===== src/rtl/axi_chk_fifo.sv =====
// Expected-beat FIFO for one AXI channel. A push while full is accepted only when a
// pop happens in the same cycle; otherwise the beat is dropped (reported by the parent).
module axi_chk_fifo #(
  parameter type         T     = logic,
  parameter int unsigned Depth = 64
) (
  input  logic clk_i,
  input  logic rst_ni,
  input  logic push_i,
  input  T     data_i,
  input  logic pop_i,
  output T     head_o,
  output logic full_o,
  output logic empty_o
);

  localparam int unsigned PtrW = (Depth > 1) ? $clog2(Depth) : 1;

  logic [PtrW-1:0] wr_ptr_q, wr_ptr_d, rd_ptr_q, rd_ptr_d;
  logic [PtrW:0]   cnt_q, cnt_d;
  logic            do_push, do_pop;
  T                mem_q [Depth];

  assign full_o  = (cnt_q == (PtrW+1)'(Depth));
  assign empty_o = (cnt_q == '0);
  assign do_pop  = pop_i & ~empty_o;
  assign do_push = push_i & (~full_o | do_pop);
  assign head_o  = mem_q[rd_ptr_q];

  always_comb begin
    wr_ptr_d = wr_ptr_q;
    rd_ptr_d = rd_ptr_q;
    if (do_push) wr_ptr_d = wr_ptr_q + 1'b1;
    if (do_pop)  rd_ptr_d = rd_ptr_q + 1'b1;
    cnt_d = cnt_q + (PtrW+1)'(do_push) - (PtrW+1)'(do_pop);
  end

  always_ff @(posedge clk_i or negedge rst_ni) begin
    if (!rst_ni) begin
      wr_ptr_q <= '0;
      rd_ptr_q <= '0;
      cnt_q    <= '0;
    end else begin
      wr_ptr_q <= wr_ptr_d;
      rd_ptr_q <= rd_ptr_d;
      cnt_q    <= cnt_d;
    end
  end

  // Storage carries no reset: an entry is only read once cnt_q says it was written.
  always_ff @(posedge clk_i) begin
    if (do_push) mem_q[wr_ptr_q] <= data_i;
  end

endmodule


===== config.mk =====
export PLATFORM = ihp-sg13g2
export DESIGN_NAME = axi_chk_fifo
export DESIGN_NICKNAME = d
export VERILOG_FILES = /design/src/rtl/axi_chk_fifo.sv
export SDC_FILE = /design/constraint.sdc
export NUM_CORES = 1
export LEC_CHECK = 0
export ABC_AREA = 1
export BUFFER_PORTS_ARGS = -buffer_cell sg13g2_buf_2
export CAP_MARGIN = 15
export CORE_MARGIN = 17
export CORE_UTILIZATION = 35
export CTS_BUF_LIST = sg13g2_buf_4
export DETAILED_ROUTE_END_ITERATION = 12
export PLACE_DENSITY = 0.6
export SLEW_MARGIN = 20
export SYNTH_ARGS = -nofsm -noshare
export SYNTH_HDL_FRONTEND = slang
export SYNTH_SLANG_ARGS = --single-unit

===== constraint.sdc =====
create_clock -name clk_i -period 1.2 [get_ports clk_i]
set_input_delay 0.06 -clock clk_i [delete_from_list [all_inputs] [get_ports clk_i]]
set_output_delay 0.06 -clock clk_i [all_outputs]
set_load 0.01 [all_outputs]

==> results of run 1 <==
==> logic make-up after synthesis <==
logic type / count (synthesis) / synth area share
buf+inv: 46 / 0.0373
flops: 83 / 0.526
simple gates: 271 / 0.290
other cells: 1 / 0.000938
xor+xnor: 16 / 0.0300
compound gates: 96 / 0.116
==> registers in the layout, indices dropped and copies added (netlist names) <==
name,cells
cnt_q,7
mem_q,64
rd_ptr_q,6
wr_ptr_q,6
==> layout make-up <==
class / instances / area share
clock buffer: 17 / 0.0245
tie: 64 / 0.0462
multi-input combinational: 383 / 0.384
inverter: 26 / 0.0164
timing repair buffer: 99 / 0.117
clock inverter: 13 / 0.00703
sequential: 83 / 0.405
==> critical path, delay by kind of cell (launching register included) <==
kind                   cells  cell delay [ns]
AOI/OAI and AO/OA          3             0.27
buffers and inverters      3             0.25
DFF                        1             0.25
and+or+nand+nor            4             0.34
==> report_power, final <==
| group | switching [mW] | internal, mW | total (mW) |
|---|---|---|---|
| logic | 2.17 | 1.69 | 3.85 |
| clock network | 0.655 | 0.549 | 1.20 |
| registers | 0.573 | 5.33 | 5.91 |
==> synthesized netlist by cell type <==
master    count
xor2_1        4
xnor2_1      12
a221oi_1      2
nor3_2        9
nand2b_1     29
nand3_1      45
a21oi_2       1
tiehi         1
nand2_2       5
o21ai_1      73
nor2b_1       2
nor2_1       15
a21oi_1      13
a22oi_1       7
nor2_2        2
nor3_1        8
inv_1        26
dfrbpq_1     83
nand2_1     152
buf_1        19
nand4_1       4
buf_2         1
==> metal layers <==
layer	vias to the layer above	wire length, um	global-route usage
Metal1	2044	-	-
Metal5	-	0	0
Metal4	0	634	0.00241
Metal3	92	6980	0.111
Metal2	1735	8520	0.158
==> how the worst max path moves through the flow <==
stage,to,slack (ns),depth (start not counted)
3_3_place_gp,head_o,-0.11,10
4_1_cts,head_o,-0.33,10
6_report,head_o,-0.27,10
2_1_floorplan,cnt_q[6],-0.03,12
3_5_place_dp,cnt_q[6],-0.14,11
5_1_grt,head_o,-0.40,10
==> repair_timing <==
action	CTS	global route
endpoints found under the hold margin	3	0
setup buffers	14	7
hold buffers	1	0
resized for setup	21	155
pin swaps	13	40
endpoints found under the setup margin	47	77
==> impl_metrics.toml, run 1 <==
[cells_and_area]
nFillCells = 1263
layout_commonest_cell = "nand2_2"
multiInputGateArea_um2 = 3860
most-common-layout-cells = "134 x nand2_2, 77 x dfrbpq_1, 73 x o21ai_1"
layout-drive-gt1-share = 0.342
nNetsFinal = 679
synthToLayoutAreaGrowth_pct = 30.1
final_cell_area_um2 = 10100
antennaDiodeCount = 0
seqCellArea_um2 = 4080
utilization = 0.472
instances_no_fill = 685

[sta]
fmax_ghz = 0.681
min_period_over_period = 1.22
drv_fanout = 1
rsz0062_at_grt = "true"
final-setup-viol-count = 47
hold_viol_final = 0
relSlewSlack = 0.872
fin_tns_setup_ns = -1.54
fin_crit_ns = 1.47
clock_skew_ns = 0.00607
whs_ns = 0.0937
tightest_slew_ns = 0.320
slew_viol_final = 0
fin_ws_ns = -0.269

[logic_synthesis]
synth.distinct_cells = 22
avgSynthCellArea_um2 = 15.1
syn_inst = 513
synth_area_leaders = "dfrbpq_1 53%, nand2_1 14%, o21ai_1 8.6%"
synth_seq_cells = 83
synthesis.area_um2 = 7730
yosysWarnings = 1
synth_area_leader_cell = "dfrbpq_1"
ys_seq_area_frac = 0.526
netlist.area_leader.share = 0.526

[die]
rows = 38
die_area_um2 = 33400
die-width_um = 183
initial_core_util = 0.363
die_height_um = 183
nWellTaps = 0
core_area_um2 = 21300
io_pins = 8

[worst_setup_path]
rr_startpoint = "cnt_q[3]"
critPathKind = "flop to output pin"
r2r_end = "cnt_q[3]"
crit_path_start = "rd_ptr_q[0]"
crit_fanout = 6
critPathCaptureType = "output pin"
crit_path_frequent_cell = "nand3_1"
r2r_slack_ns = -0.18
slowest_stage = "dfrbpq_2"
worstPathArrival_ns = 1.41
reg2reg_depth = 12
worst_setup_path_start_kind = "flop"
path_cells = "inv_4 -> buf_2 -> nand2b_1 -> nand3_1 -> nand3_1 -> nand3_1 -> a21oi_1 -> a21oi_1 -> o21ai_1 -> buf_2"
slowest_delay_ns = 0.25
required_ns = 1.14

[drt]
antenna_left = 0
firstDrtPassIters = 4
drc_errors = 0
routed_via_density = 5.65
avgRoutedWirePerCell_um = 23.6
finalWirelength_mm = 16.1
drtIter0Drc = 201
via_count = 3871

[run_status]
outcome = "finished, violations left"
violations = "fanout limit, setup timing"

[clock_tree]
path_clk_slew_ns = 0.05
clock_path_buffers = 2
clk_latency_ns = 0.29
cts_sinks = 83
root_buffer = "buf_4"
cts_tree = "done"
h-tree-depth = 4
cts_buffers = 17

[min_path]
hold_path_end = "mem_q[41]"
min-delay-start = "data_i"
min_path_type = "input pin to flop"
holdPathStages = 3

[flow_run]
cap_viol_max_count = 0

[power_and_ir_drop]
leakage_nw = 756
total_power_mw = 11.0
power_density_nw_per_um2 = 1090
ir_worst_vdd_mv = 12.9

[global_routing]
grt.overflow.total = 0
antenna_found_initial = 0
grt_pass1_vias = 3909
grtUsageTotal = 0.0665
grt_max_degree = 17
grt_pass1_wl_mm = 25.0

[placement]
dp.cells = 637
dp_hpwl_mm = 11.5
placed_area_um2 = 8860
io_buffers = 7
dp_slack_ns = -0.137
gp_congestion = 0.452
Note: power is estimated with default switching activity, not from simulation.
==> run 2: changes to the inputs <==
--- a/config.mk
+++ b/config.mk
@@ -10,7 +10,6 @@
 export CAP_MARGIN = 15
 export CORE_MARGIN = 17
 export CORE_UTILIZATION = 35
-export CTS_BUF_LIST = sg13g2_buf_4
 export DETAILED_ROUTE_END_ITERATION = 12
 export PLACE_DENSITY = 0.6
 export SLEW_MARGIN = 20
==> constraint.sdc (replaced) <==
create_clock -name clk_i -period 1.2 [get_ports clk_i]
set_input_delay 0.06 -clock clk_i [delete_from_list [all_inputs] [get_ports clk_i]]
set_output_delay 0.06 -clock clk_i [all_outputs]
set_load 0.1 [all_outputs]
==> impl_metrics.toml, run 2 (synthesized netlist as in run 1, its figures left out) <==
[worst_setup_path]
critPathBufInv = 2
crit_family = "compound AO/OA/AOI/OAI gates"
required_ns = 1.14
slowest_stage = "o21ai_1"
path_cells = "nor2_2 -> buf_1 -> a21oi_1 -> nand3_1 -> nand3_1 -> a21oi_1 -> a21oi_2 -> o21ai_1 -> buf_16"
critPathKind = "flop to output pin"
reg2reg_depth = 12
cp.depth = 9
crit_fanout = 5
slowest_delay_ns = 0.23
worstPathArrival_ns = 1.51
worst_setup_path_start_kind = "flop"
critPathCaptureType = "output pin"

[sta]
whs_ns = 0.0654
final-setup-viol-count = 6
fmax_ghz = 0.636
hold_viol_final = 0
slew_viol_final = 0
fin_ws_ns = -0.371
fin_tns_setup_ns = -0.884
drv_fanout = 1
fin_crit_ns = 1.57
rsz0062_at_grt = "true"
relSlewSlack = 0.893
clock_skew_ns = 0.00711
tightest_slew_ns = 0.268
min_period_over_period = 1.31

[drt]
routed_via_density = 5.61
firstDrtPassIters = 4
wl_metal2_mm = 7.98
avgRoutedWirePerCell_um = 22.9
routed.top_layer = "Metal5"
dr_wl_metal3_mm = 6.99
metal4_length_um = 509
via_count = 3796
drtIter0Drc = 193
antenna_left = 0
finalWirelength_mm = 15.5
drc_errors = 0

[placement]
dp.cells = 631
dp_hpwl_mm = 11.2
placed_area_um2 = 8790
dp_slack_ns = -0.158
gp_congestion = 0.446
io_buffers = 7

[die]
die-width_um = 183
nWellTaps = 0
die_height_um = 183
rows = 38
initial_core_util = 0.363
io_pins = 8
core_area_um2 = 21300
die_area_um2 = 33400

[clock_tree]
clock_path_buffers = 2
cts_sinks = 83
clk_latency_ns = 0.30
h-tree-depth = 4
cts_tree = "done"
root_buffer = "buf_8"
path_clk_slew_ns = 0.03
cts_buffers = 17

[cells_and_area]
reg_top3 = "mem_q: 64 flops, cnt_q: 7 flops"
layout_commonest_cell = "nand2_1"
top_register = "mem_q"
antennaDiodeCount = 0
largest_register_ffs = 64
layout-drive-gt1-share = 0.155
utilization = 0.471
most-common-layout-cells = "141 x nand2_1, 79 x dfrbpq_1, 73 x o21ai_1"
final_cell_area_um2 = 10000
nNetsFinal = 671
synthToLayoutAreaGrowth_pct = 29.6
instances_no_fill = 677

[min_path]
holdPathStages = 5
min_path_type = "input pin to flop"

[global_routing]
grtUsageTotal = 0.0658
antenna_found_initial = 0
grt.overflow.total = 0
grt_pass1_vias = 3920
grt_max_degree = 17
grt_pass1_wl_mm = 24.9

[power_and_ir_drop]
power_density_nw_per_um2 = 1260
total_power_mw = 12.6
leakage_nw = 768
ir_worst_vdd_mv = 30.9

[run_status]
violations = "fanout limit, setup timing"
outcome = "finished, violations left"

[flow_run]
cap_viol_max_count = 0
-- run 2: cell types whose count changed in the layout (fill, tap and decap cells not counted), sizes merged --
cell  previous run  this run
buf            115       107
-- run 2: worst paths after layout --
check | start | to | slack [ns]
max | rd_ptr_q[0] | head_o | -0.37
min | push_i | wr_ptr_q[1] | 0.07
max reg2reg | cnt_q[4] | cnt_q[5] | -0.15
min reg2reg | mem_q[1] | mem_q[1] | 0.29
max in group asynchronous | rst_ni | rd_ptr_q[2] | 0.53
min in group asynchronous | rst_ni | wr_ptr_q[2] | 0.36
-- run 2: timing repair --
action | in CTS | in global routing
cloned | 0 | 0
hold endpoints to repair | 4 | 0
pin swaps | 15 | 19
setup endpoints to repair | 59 | 75
gates resized for setup | 14 | 25
setup buffers | 15 | 5
hold buffers | 1 | 0
-- run 2: power by group --
| group | switching (mW) | internal, mW | total (mW) |
|---|---|---|---|
| clock network | 0.928 | 2.03 | 2.95 |
| logic | 2.17 | 1.68 | 3.85 |
| registers | 0.495 | 5.34 | 5.84 |
-- run 2: per-layer routing --
layer | global-route usage | up-vias
Metal4 | 0.000536 | 2
Metal1 | - | 2023
Metal5 | 0 | -
Metal2 | 0.158 | 1690
Metal3 | 0.110 | 81
-- run 2: area by class of cell --
cell class                      count  area, um2
Clock buffer                       17        749
Clock inverter                     13       70.8
Fill cell                        1254      11300
Inverter                           26        160
Multi-Input combinational cell    383       3440
Sequential cell                    83       4070
Tie cell                           64        464
Timing Repair Buffer               91       1060
-- run 2: worst min-delay path: stages --
cell and delay [ns]:
buf_2 0.07, nand2_2 0.05, inv_1 0.05, nand2_1 0.04, a21oi_1 0.05
==> run 3: changes to the inputs <==
--- a/config.mk
+++ b/config.mk
@@ -11,7 +11,7 @@
 export CORE_MARGIN = 17
 export CORE_UTILIZATION = 35
 export DETAILED_ROUTE_END_ITERATION = 12
-export PLACE_DENSITY = 0.6
+export PLACE_DENSITY = 0.58
 export SLEW_MARGIN = 20
 export SYNTH_ARGS = -nofsm -noshare
 export SYNTH_HDL_FRONTEND = slang
==> impl_metrics.toml, run 3 (synthesized netlist as in run 1, its figures left out) <==
[cells_and_area]
reg_top3 = "mem_q: 64 flops, cnt_q: 7 flops"
synthToLayoutAreaGrowth_pct = 34.9
multiInputGateArea_um2 = 3740
antennaDiodeCount = 0
nNetsFinal = 681
largest_register_ffs = 64
most-common-layout-cells = "93 x nand2_2, 74 x dfrbpq_1, 73 x o21ai_1"
seqCellArea_um2 = 4080
layout_commonest_cell = "nand2_2"
nFillCells = 1265
instances_no_fill = 687
layout-drive-gt1-share = 0.288
final_cell_area_um2 = 10400
top_register = "mem_q"

[clock_tree]
clock_path_buffers = 2
cts_buffers = 17
path_clk_slew_ns = 0.03
h-tree-depth = 4
clk_latency_ns = 0.30
root_buffer = "buf_8"
cts_sinks = 83
cts_tree = "done"

[placement]
placed_area_um2 = 8830
dp.cells = 633
io_buffers = 7
dp_hpwl_mm = 11.0
gp_congestion = 0.455

[drt]
antenna_left = 0
drc_errors = 0
firstDrtPassIters = 4
finalWirelength_mm = 16.2
avgRoutedWirePerCell_um = 23.6
drtIter0Drc = 200
routed_via_density = 5.64
via_count = 3873

[sta]
rsz0062_at_grt = "true"
min_period_over_period = 1.40
hold_viol_final = 0
clock_skew_ns = 0.00733
tightest_slew_ns = 0.345
drv_fanout = 1
fin_crit_ns = 1.68
final-setup-viol-count = 38
fin_ws_ns = -0.475
slew_viol_final = 0
relSlewSlack = 0.862
fmax_ghz = 0.597

[power_and_ir_drop]
total_power_mw = 13.0
p_sw_mw = 3.81
leakage_nw = 740
switching_share = 0.294
clkPwrFrac = 0.228
ir_worst_vdd_mv = 11.0
power_density_nw_per_um2 = 1240
pwr-share-comb = 0.318
pwr-share-seq = 0.454
internal_power_mw = 9.16

[worst_setup_path]
worst_setup_path_start_kind = "flop"
critPathCaptureType = "output pin"
crit_path_start = "rd_ptr_q[0]"
r2r_slack_ns = -0.13
worstPathArrival_ns = 1.62
crit_fanout = 8
critPathKind = "flop to output pin"
required_ns = 1.14
reg2reg_depth = 13
rr_startpoint = "cnt_q[2]"
critPathCapture = "head_o"
r2r_end = "cnt_q[6]"

[min_path]
min_path_type = "input pin to flop"

[global_routing]
grt_max_degree = 17
antenna_found_initial = 0
grt_pass1_wl_mm = 25.3
grtUsageTotal = 0.0670
grt.overflow.total = 0
grt_pass1_vias = 3915

[die]
core_area_um2 = 21300
die-width_um = 183
die_area_um2 = 33400
die_height_um = 183
rows = 38
initial_core_util = 0.363
io_pins = 8
nWellTaps = 0

[run_status]
outcome = "finished, violations left"
violations = "fanout limit, setup timing"

[flow_run]
cap_viol_max_count = 0
[run 3: cell types whose count changed in the layout (fill, tap and decap cells not counted), moves of 3 or more]
cell      before  now
buf_4          2    5
nand2_1      141   64
dfrbpq_2       4    9
dfrbpq_1      79   74
buf_2         23   26
nand2_2       16   93
buf_1         47   51
[run 3: worst min path at each step]
| stage | start | end | slack, ns | cells past startpoint |
|---|---|---|---|---|
| final | push_i | wr_ptr_q[0] | 0.07 | 4 |
| after global routing | push_i | wr_ptr_q[0] | 0.06 | 4 |
| after CTS | push_i | wr_ptr_q[1] | 0.04 | 5 |
| after detailed placement | mem_q[61] | mem_q[61] | 0.28 | 2 |
| after global placement | mem_q[36] | mem_q[36] | 0.28 | 2 |
| after floorplan | rst_ni | cnt_q[0] | 0.16 | 0 |
[run 3: layer usage]
metal	wire length (um)	up-vias	track usage
Metal5	0	-	0
Metal4	596	0	0.00161
Metal3	6980	85	0.107
Metal2	8650	1747	0.166
Metal1	-	2041	-
[run 3: timing repair]
action	in CTS	in global routing
hold buffers	1	0
pin swaps	20	40
endpoints found under the hold margin	2	0
setup buffers	23	7
gates resized for setup	59	74
setup endpoints to repair	63	78
cloned	0	0
[run 3: area by class of cell]
class | instances | share of cell area
Timing Repair Buffer | 101 | 0.111
Inverter | 26 | 0.0155
Sequential cell | 83 | 0.391
Clock buffer | 17 | 0.0718
Multi-Input combinational cell | 383 | 0.359
Clock inverter | 13 | 0.00678
Tie cell | 64 | 0.0445
[run 3: worst max-delay path, cell delays in order, from the launching register on]
cell      delay (ns)
dfrbpq_2        0.22
buf_2           0.14
nand2b_1        0.06
nand3_1         0.14
nand3_1         0.08
nand3_1         0.10
a21oi_2         0.11
a21oi_2         0.04
o21ai_1         0.25
buf_16          0.16
[run 3: power by group through the flow]
stage | clock network [mW] | logic (mW) | registers [mW]
CTS | 3.01 | 3.91 | 5.85
finish | 2.96 | 4.13 | 5.88
global route | 3.13 | 4.54 | 5.98
floorplan | 0 | 2.36 | 5.65
detailed placement | 0 | 3.56 | 5.86
global placement | 0 | 3.52 | 5.83
[run 3: per-stage QoR]
stage	hold slack (ns)	TNS (ns)	worst slack [ns]	util
5_1_grt	0.0614	-6.49	-0.560	0.490
6_report	0.0732	-1.53	-0.475	0.490
2_1_floorplan	0.157	-0.440	-0.382	-
4_1_cts	0.0381	-0.899	-0.417	0.475
3_5_place_dp	0.282	-4.48	-0.185	0.414
3_3_place_gp	0.276	-2.86	-0.178	0.414
